$ cat config.mk
export PLATFORM = ihp-sg13g2
export DESIGN_NAME = elevator_scheduler
export DESIGN_NICKNAME = d
export VERILOG_FILES = /design/src/rtl/elevator_scheduler.sv
export SDC_FILE = /design/constraint.sdc
export NUM_CORES = 1
export LEC_CHECK = 0
export BUFFER_PORTS_ARGS = -buffer_cell sg13g2_buf_2
export CAP_MARGIN = 20
export CORE_MARGIN = 35
export CORE_UTILIZATION = 30
export DETAILED_ROUTE_END_ITERATION = 16
export HOLD_SLACK_MARGIN = 0.15
export PLACE_DENSITY_LB_ADDON = 0.08
export SETUP_SLACK_MARGIN = 0.4
export SLEW_MARGIN = 25
export SYNTH_ARGS = -nofsm -noshare
export SYNTH_HDL_FRONTEND = slang
export SYNTH_SLANG_ARGS = --single-unit
$ cat constraint.sdc
create_clock -name clk -period 1.93 [get_ports clk]
set_input_delay 0.2895 -clock clk [delete_from_list [all_inputs] [get_ports clk]]
set_output_delay 0.2895 -clock clk [all_outputs]
set_load 0.05 [all_outputs]
$ cat src/rtl/elevator_scheduler.sv
// Three-floor elevator car controller: directional sweep over the latched hall/car
// requests, door timing, and one-cycle clear pulses back to the request latches.
module elevator_scheduler #(
  parameter int unsigned TRAVEL_CYCLES = 8,
  parameter int unsigned DOOR_CYCLES   = 6
) (
  input  logic clk,
  input  logic rst,
  input  logic floor1up,
  input  logic floor2down,
  input  logic floor2up,
  input  logic floor3down,
  input  logic floor1button,
  input  logic floor2button,
  input  logic floor3button,
  output logic floor_1_indi,
  output logic floor_2_indi,
  output logic floor_3_indi,
  output logic door_open,
  output logic floor1up_clear,
  output logic floor2down_clear,
  output logic floor2up_clear,
  output logic floor3down_clear,
  output logic floor1_button_clear,
  output logic floor2_button_clear,
  output logic floor3_button_clear
);

  localparam int unsigned MAX_CYCLES = (TRAVEL_CYCLES > DOOR_CYCLES) ? TRAVEL_CYCLES : DOOR_CYCLES;
  localparam int unsigned TW         = $clog2(MAX_CYCLES + 1);
  localparam int unsigned NREQ       = 7;

  localparam logic [TW-1:0] TRAVEL_LOAD = TW'(TRAVEL_CYCLES - 1);
  localparam logic [TW-1:0] DOOR_LOAD   = TW'(DOOR_CYCLES - 1);

  localparam logic [1:0] S_IDLE      = 2'd0;
  localparam logic [1:0] S_DOOR      = 2'd1;
  localparam logic [1:0] S_MOVE_UP   = 2'd2;
  localparam logic [1:0] S_MOVE_DOWN = 2'd3;

  localparam logic DIR_UP   = 1'b1;
  localparam logic DIR_DOWN = 1'b0;

  localparam logic [1:0] FLOOR_1 = 2'd1;
  localparam logic [1:0] FLOOR_2 = 2'd2;
  localparam logic [1:0] FLOOR_3 = 2'd3;

  // Request vector bit positions
  localparam int unsigned R_F1UP = 0;
  localparam int unsigned R_F2DN = 1;
  localparam int unsigned R_F2UP = 2;
  localparam int unsigned R_F3DN = 3;
  localparam int unsigned R_B1   = 4;
  localparam int unsigned R_B2   = 5;
  localparam int unsigned R_B3   = 6;

  localparam logic [NREQ-1:0] FLOOR1_MASK = 7'b0010001;
  localparam logic [NREQ-1:0] FLOOR2_MASK = 7'b0100110;
  localparam logic [NREQ-1:0] FLOOR3_MASK = 7'b1001000;

  logic [1:0]      state_q, state_d;
  logic [1:0]      floor_q, floor_d;
  logic            dir_q, dir_d;
  logic [TW-1:0]   timer_q, timer_d;
  logic [2:0]      indi_q, indi_d;
  logic            door_q, door_d;
  logic [NREQ-1:0] clr_q, clr_d;

  logic [NREQ-1:0] req;
  logic [NREQ-1:0] eff;
  logic [2:0]      pend;
  logic            ahead_cur;
  logic            behind_cur;
  logic [NREQ-1:0] here_all;
  logic [NREQ-1:0] svc_here;
  logic            mv_up;
  logic [1:0]      nfloor;
  logic            nahead;
  logic [NREQ-1:0] svc_new;

  function automatic logic [2:0] floor_pending(input logic [NREQ-1:0] r);
    floor_pending = {r[R_F3DN] | r[R_B3],
                     r[R_F2DN] | r[R_F2UP] | r[R_B2],
                     r[R_F1UP] | r[R_B1]};
  endfunction

  function automatic logic [NREQ-1:0] floor_mask(input logic [1:0] f);
    logic [NREQ-1:0] m;
    case (f)
      FLOOR_1: m = FLOOR1_MASK;
      FLOOR_2: m = FLOOR2_MASK;
      FLOOR_3: m = FLOOR3_MASK;
      default: m = '0;
    endcase
    return m;
  endfunction

  // Anything pending strictly beyond floor f in direction d
  function automatic logic ahead_of(input logic [2:0] p, input logic [1:0] f, input logic d);
    logic a;
    a = 1'b0;
    if (d == DIR_UP) begin
      case (f)
        FLOOR_1: a = p[1] | p[2];
        FLOOR_2: a = p[2];
        default: a = 1'b0;
      endcase
    end else begin
      case (f)
        FLOOR_3: a = p[1] | p[0];
        FLOOR_2: a = p[0];
        default: a = 1'b0;
      endcase
    end
    return a;
  endfunction

  // Requests at floor f that may be answered while travelling in d
  function automatic logic [NREQ-1:0] service_set(input logic [NREQ-1:0] r, input logic [1:0] f,
                                                  input logic d, input logic none_ahead);
    logic [NREQ-1:0] m;
    m = r & floor_mask(f);
    if (f == FLOOR_2 && !none_ahead) begin
      if (d == DIR_UP)   m[R_F2DN] = 1'b0;
      if (d == DIR_DOWN) m[R_F2UP] = 1'b0;
    end
    return m;
  endfunction

  assign req = {floor3button, floor2button, floor1button,
                floor3down, floor2up, floor2down, floor1up};

  // A clear being driven this cycle hides the latch that has not released yet
  assign eff        = req & ~clr_q;
  assign pend       = floor_pending(eff);
  assign ahead_cur  = ahead_of(pend, floor_q, dir_q);
  assign behind_cur = ahead_of(pend, floor_q, ~dir_q);
  assign here_all   = eff & floor_mask(floor_q);
  assign svc_here   = service_set(eff, floor_q, dir_q, ~ahead_cur);

  // Next-state and output logic
  always_comb begin
    state_d = state_q;
    floor_d = floor_q;
    dir_d   = dir_q;
    timer_d = timer_q;
    clr_d   = '0;
    door_d  = 1'b0;
    indi_d  = indi_q;
    mv_up   = (state_q == S_MOVE_UP);
    nfloor  = mv_up ? floor_q + 2'd1 : floor_q - 2'd1;
    nahead  = ahead_of(pend, nfloor, dir_q);
    svc_new = service_set(eff, nfloor, dir_q, ~nahead);

    case (state_q)
      S_IDLE, S_DOOR: begin
        if (state_q == S_IDLE && here_all != '0) begin
          state_d = S_DOOR;
          timer_d = DOOR_LOAD;
          clr_d   = here_all;
          if (floor_q == FLOOR_2 && !ahead_cur) dir_d = ~dir_q;
        end else if (state_q == S_DOOR && svc_here != '0) begin
          timer_d = DOOR_LOAD;
          clr_d   = svc_here;
        end else if (state_q == S_DOOR && timer_q != '0) begin
          timer_d = timer_q - TW'(1);
        end else if (ahead_cur || behind_cur) begin
          dir_d   = ahead_cur ? dir_q : ~dir_q;
          state_d = (dir_d == DIR_UP) ? S_MOVE_UP : S_MOVE_DOWN;
          timer_d = TRAVEL_LOAD;
        end else begin
          state_d = S_IDLE;
        end
      end
      S_MOVE_UP, S_MOVE_DOWN: begin
        if ((mv_up && floor_q == FLOOR_3) || (!mv_up && floor_q == FLOOR_1)) begin
          state_d = S_IDLE;
        end else if (timer_q != '0) begin
          timer_d = timer_q - TW'(1);
        end else begin
          floor_d = nfloor;
          if (svc_new != '0) begin
            state_d = S_DOOR;
            timer_d = DOOR_LOAD;
            clr_d   = svc_new;
            if (nfloor == FLOOR_2 && !nahead) dir_d = ~dir_q;
          end else if (nahead) begin
            timer_d = TRAVEL_LOAD;
          end else begin
            state_d = S_IDLE;
          end
        end
      end
      default: state_d = S_IDLE;
    endcase

    door_d = (state_d == S_DOOR);
    case (floor_d)
      FLOOR_2: indi_d = 3'b010;
      FLOOR_3: indi_d = 3'b100;
      default: indi_d = 3'b001;
    endcase
  end

  always_ff @(posedge clk) begin
    if (rst) begin
      state_q <= S_IDLE;
      floor_q <= FLOOR_1;
      dir_q   <= DIR_UP;
      timer_q <= '0;
      indi_q  <= 3'b001;
      door_q  <= 1'b0;
      clr_q   <= '0;
    end else begin
      state_q <= state_d;
      floor_q <= floor_d;
      dir_q   <= dir_d;
      timer_q <= timer_d;
      indi_q  <= indi_d;
      door_q  <= door_d;
      clr_q   <= clr_d;
    end
  end

  assign floor_1_indi        = indi_q[0];
  assign floor_2_indi        = indi_q[1];
  assign floor_3_indi        = indi_q[2];
  assign door_open           = door_q;
  assign floor1up_clear      = clr_q[R_F1UP];
  assign floor2down_clear    = clr_q[R_F2DN];
  assign floor2up_clear      = clr_q[R_F2UP];
  assign floor3down_clear    = clr_q[R_F3DN];
  assign floor1_button_clear = clr_q[R_B1];
  assign floor2_button_clear = clr_q[R_B2];
  assign floor3_button_clear = clr_q[R_B3];

endmodule

==> results of run 1 <==
## kinds of logic after synthesis
kind of cell / Yosys count / share of synthesized area, %
buffers and inverters: 18 / 5.84
and+or+nand+nor: 98 / 34.4
AOI/OAI and AO/OA: 52 / 20.7
DFF: 20 / 35.9
other: 1 / 0.266
muxes: 2 / 1.33
xor gates and xnor gates: 3 / 1.59
## metal layers
layer   share of wire, %  wire length (um)
Metal3                45              2930
Metal5             0.076                 5
Metal2                53              3470
Metal4               2.1               139
## through the flow
step | setup WS, ps | power [mW]
final | 484 | 1.65
after global routing | 386 | 1.75
after CTS | 393 | 1.63
after detailed placement | 225 | 1.38
after global placement | 207 | 1.38
after floorplan | 430 | 1.21
## worst paths after layout
path / startpoint / endpoint / slack [ps]
worst max-delay path: floor_q[1]$_SDFF_PP0_ / dir_q$_SDFFE_PP1P_ / 480
worst min register to register: timer_q[3]$_SDFFE_PP0P_ / timer_q[3]$_SDFFE_PP0P_ / 300
worst max register to register: floor_q[1]$_SDFF_PP0_ / dir_q$_SDFFE_PP1P_ / 480
worst min-delay path: floor1button / clr_q[4]$_SDFF_PP0_ / 280
## power groups by stage
stage          Clock [mW]  Sequential [mW]  Combinational (mW)
2_1_floorplan           0            0.744               0.465
3_3_place_gp            0            0.720               0.664
3_5_place_dp            0            0.721               0.656
4_1_cts             0.210            0.714               0.710
5_1_grt             0.225            0.728               0.800
6_report            0.196            0.720               0.732
## worst min-delay path, cell delays in order
cell      delay, ps
buf_2            60
nand2b_2         50
nor2_1           40
## synth_stat cells, drive strengths merged (8+ instances only)
cell and instances:
and2 8, inv 11, nand2b 12, a221oi 9, nor3 13, dfrbpq 20
o21ai 13, nor2 22, a22oi 10, nand2 19, a21oi 17, nand3 8
## final cells by class
type,instances,area share [%]
inverter,11,1.90
timing repair buffer,46,11.8
multi-input combinational,155,49.2
clock buffer,5,2.23
tie,20,4.46
sequential,20,30.3
## registers in the layout (all words and copies together) (netlist names)
name       flops
clr_q          7
dir_q          1
door_open      1
floor_q        2
indi_q         3
state_q        2
timer_q        4
## repair_timing
| action | in CTS | in global routing |
|---|---|---|
| setup buffers | 10 | 5 |
| pin swaps | 3 | 4 |
| setup endpoints to repair | 5 | 8 |
| hold buffers | 0 | 0 |
| resized for setup | 0 | 8 |
==> results_dict.tcl, run 1 <==
set metrics [dict create \
    status "finished clean" \
    seq_area_frac_synth_pct 35.9 \
    clock_path_buffers 2 \
    critPathMaxFanout 8 \
    io_buffers 19 \
    final_common_cell "buf_2" \
    drive_above_1_share_pct 20.6 \
    grt_max_degree 9 \
    cts_sinks 20 \
    clockPowerShare_pct 11.9 \
    rsz0062_at_grt "true" \
    skew_ps 5.36 \
    post-route-period-util_pct 74.9 \
    crit_type "register to register" \
    clkTransAtPathRegs_ps 50 \
    synth_top_area_cell "dfrbpq_1" \
    hold_depth 3 \
    crit_required_ps 2000 \
    cp.arrival_ps 1520 \
    start_util_pct 31.7 \
    start_kind "register" \
    cpPeakStageDelay_ps 230 \
    cp_num_buf_inv 1 \
    power.switching_mw 0.596 \
    groute.usage.overall_pct 3.30 \
    p_per_area_nw_per_um2 507 \
    fmax_ghz 0.691 \
    path_common_cell "a21oi_1" \
    routed_wl_um 6550 \
    grt_pass1_vias 1565 \
    cts_tree "done" \
    multi_input_area_um2 1600 \
    post-route-min-period_ps 1450 \
    tns_ps 0 \
    insertion_delay_ps 190 \
    combPwrFrac_pct 44.4 \
    yosys_most_used_dff "dfrbpq_1" \
    grt.metal4_usage_pct 0 \
    coreArea_um2 8620 \
    dpl_cell_area_um2 3030 \
    cp-end-kind "register" \
    cp_top_family "compound AO/OA/AOI/OAI gates" \
    dp.cells 237 \
    final_area_um2 3250 \
    drt_iter0_drc 54 \
    die_area_um2 27400 \
    metal2_usage_pct 8.05 \
    layout.nets 268 \
    viasPerCell 5.91 \
    vias 1519 \
    hold_path_class "input port to register" \
    drv_fanout 0 \
    die_h_um 165 \
    cp_num_cells 9 \
    io_pins 20 \
    fin_cells 257 \
    cap_viol_max_count 0 \
    grt_pass1_wl_um 10000 \
    netSwitchingFraction_pct 36.1 \
    ys_ff_latch 20 \
    maxSlewHeadroom_pct 88.7 \
    syn_inst 194 \
    seqCellArea_um2 987 \
    slowest_stage "dfrbpq_2" \
    mostFrequentLayoutCells "buf_2, nor2_1, buf_1, tiehi, nand2_1" \
    finalHoldViolations 0 \
    final_max_slew_viol_count 0 \
    die_x_um 165 \
    synth_top_area_share_pct 35.9 \
    finish.utilization_pct 37.7 \
    layout-area-overhead-vs-synth_pct 19.1 \
    ys_warn_count 1 \
    tritoncts.num_buffers 5 \
    gr-usage-metal3_pct 5.42 \
    synth_cell_types 30 \
    drc 0 \
    path_cells "nand2b_1 -> a21oi_1 -> nor3_2 -> buf_2 -> a21o_1 -> a221oi_1 -> a22oi_1 -> mux2_1 -> a21oi_1" \
    ant_nets 0 \
    grt_antenna_before_repair 0 \
    gr-max-usage-layer "Metal2" \
    reg2reg_depth 9 \
    report.final.setup_viol 0 \
    drt-wirelength-per-cell_um 25.5 \
    hpwl_um 5140 \
    diodes 0 \
    synth_area_leaders "dfrbpq_1, nor2_1, nand2_1" \
    overflow 0 \
    whs_ps 280 \
    peakVddDrop_uv 3500 \
    pwr-share-seq_pct 43.7 \
    syn_avg_cell_area_um2 14.1 \
    taps 0 \
    drtPass1Iterations 4 \
    routabilityCongestion 0.476 \
    root_buffer "buf_4" \
    p_int_mw 1.05 \
    synth_area_um2 2730 \
    cts-htree-levels 2 \
    rows 24 \
    fillers 586 \
    p_leak_nw 343 \
    tightestPinTransition_ps 284 \
]
Power figures use the tool's default switching activity.
==> run 2: changes to the inputs <==
clock period = 1.44 ns   (was 1.93 ns; I/O delays follow)
==> results_dict.tcl, run 2 (synthesis results as in run 1) <==
set metrics [dict create \
    finish.utilization_pct 44.6 \
    cp-end-kind "register" \
    io_pins 20 \
    viasPerCell 5.67 \
    die_x_um 165 \
    fillers 544 \
    die_h_um 165 \
    hold_path_class "input port to register" \
    ant_nets 0 \
    reg.largest.list "clr_q: 7 flops, timer_q: 4 flops, indi_q: 3 flops" \
    tightestPinTransition_ps 234 \
    die_area_um2 27400 \
    cp.arrival_ps 1510 \
    p_leak_nw 317 \
    tritoncts.num_buffers 5 \
    taps 0 \
    grt_max_degree 9 \
    cpPeakStageDelay_ps 210 \
    coreArea_um2 8620 \
    slowest_stage "nor4_2" \
    reg2reg_slack_ps 10 \
    clockPowerShare_pct 12.0 \
    pwr-share-seq_pct 36.5 \
    final_common_cell "buf_1" \
    cap_viol_max_count 0 \
    mostFrequentLayoutCells "buf_1, buf_2, tiehi, nand2_1, nor2_1" \
    netSwitchingFraction_pct 35.4 \
    start_kind "register" \
    insertion_delay_ps 200 \
    grt_pass1_wl_um 10600 \
    clock_path_buffers 2 \
    root_buffer "buf_4" \
    rsz0062_at_grt "true" \
    grt_pass1_vias 1705 \
    total_power_mw 2.55 \
    setup_slack_ps 13.8 \
    routabilityCongestion 0.478 \
    largest_reg_flops 7 \
    drv_fanout 0 \
    report.final.setup_viol 0 \
    combPwrFrac_pct 51.6 \
    status "finished clean" \
    layout-area-overhead-vs-synth_pct 40.7 \
    drtPass1Iterations 4 \
    crit_type "register to register" \
    rows 24 \
    routed_wl_um 7330 \
    io_buffers 19 \
    groute.usage.overall_pct 3.48 \
    final_area_um2 3840 \
    seqCellArea_um2 1000 \
    hpwl_um 5470 \
    cts_sinks 20 \
    multi_input_area_um2 1690 \
    power.switching_mw 0.901 \
    dpl_cell_area_um2 3460 \
    cts-htree-levels 2 \
    dp_slack_ps -2.04 \
    crit_required_ps 1520 \
    overflow 0 \
    finalHoldViolations 0 \
    drc 0 \
    drt_iter0_drc 67 \
    final_max_slew_viol_count 0 \
    maxSlewHeadroom_pct 90.7 \
    cts_tree "done" \
    grt_antenna_before_repair 0 \
    drive_above_1_share_pct 29.2 \
    postCtsHoldBufs 0 \
    p_per_area_nw_per_um2 663 \
    p_int_mw 1.65 \
    layout.nets 316 \
    post-route-min-period_ps 1430 \
    critPathMaxFanout 6 \
    diodes 0 \
    cp_num_buf_inv 6 \
    regMostFlops "clr_q" \
    vias 1747 \
    path_cells "nor4_2 -> buf_8 -> buf_16 -> nand2_2 -> a221oi_1 -> buf_2 -> buf_2 -> buf_1 -> buf_1 -> nor3_2 -> nand3_1 -> nand2b_1 -> a22oi_1" \
    cp_top_family "buffers and inverters" \
    post-route-period-util_pct 99.0 \
    skew_ps 10.5 \
    start_util_pct 31.7 \
    fmax_ghz 0.701 \
    clkTransAtPathRegs_ps 50 \
    drt-wirelength-per-cell_um 23.8 \
    peakVddDrop_uv 4150 \
]
==> run 2: changes by cell type in the layout (fill, tap and decap cells not counted), sizes merged <==
cell and change:
buf +51
==> run 2: stage by stage <==
stage / hold slack [ps] / setup TNS (ps) / std cells
2_1_floorplan: 279 / 0 / 213
3_3_place_gp: 306 / -12.0 / 284
3_5_place_dp: 308 / -2.04 / 284
4_1_cts: 190 / 0 / 302
5_1_grt: 196 / -348 / 308
6_report: 195 / 0 / 308
==> run 2: layout make-up <==
type	count	share of cell area (%)
sequential	20	26.0
multi-input combinational	155	44.0
inverter	11	1.56
clock buffer	8	2.45
timing repair buffer	94	22.2
tie	20	3.78
==> run 2: path summary, 6_finish.rpt <==
| path | from | to | cells past startpoint |
|---|---|---|---|
| max | timer_q[1]$_SDFFE_PP0P_ | door_open$_SDFF_PP0_ | 13 |
| min | floor1button | clr_q[4]$_SDFF_PP0_ | 3 |
| max reg2reg | timer_q[1]$_SDFFE_PP0P_ | door_open$_SDFF_PP0_ | 13 |
| min reg2reg | timer_q[3]$_SDFFE_PP0P_ | timer_q[3]$_SDFFE_PP0P_ | 1 |
==> run 2: repair_timing <==
item	4_1_cts	5_1_grt
setup buffers	10	6
pin swaps	17	15
endpoints found under the setup margin	20	20
resized for setup	5	23
==> run 2: tightest hold or removal path, cell delays in order <==
cell      delay, ps
buf_2            60
nand2b_2         50
nor2_2           40
==> run 2: power groups by stage <==
stage / Clock [mW] / Sequential, mW / Combinational [mW]
after floorplan: 0 / 1.01 / 0.633
after global placement: 0 / 0.938 / 1.10
after detailed placement: 0 / 0.938 / 1.08
after CTS: 0.315 / 0.928 / 1.14
after global routing: 0.345 / 0.938 / 1.41
final: 0.305 / 0.929 / 1.31
==> run 2: layer usage <==
metal	vias up	routed length (um)	GRT usage [%]
Metal5	-	0	0
Metal4	0	255	0
Metal3	42	3130	5.74
Metal2	789	3940	8.46
Metal1	916	-	-
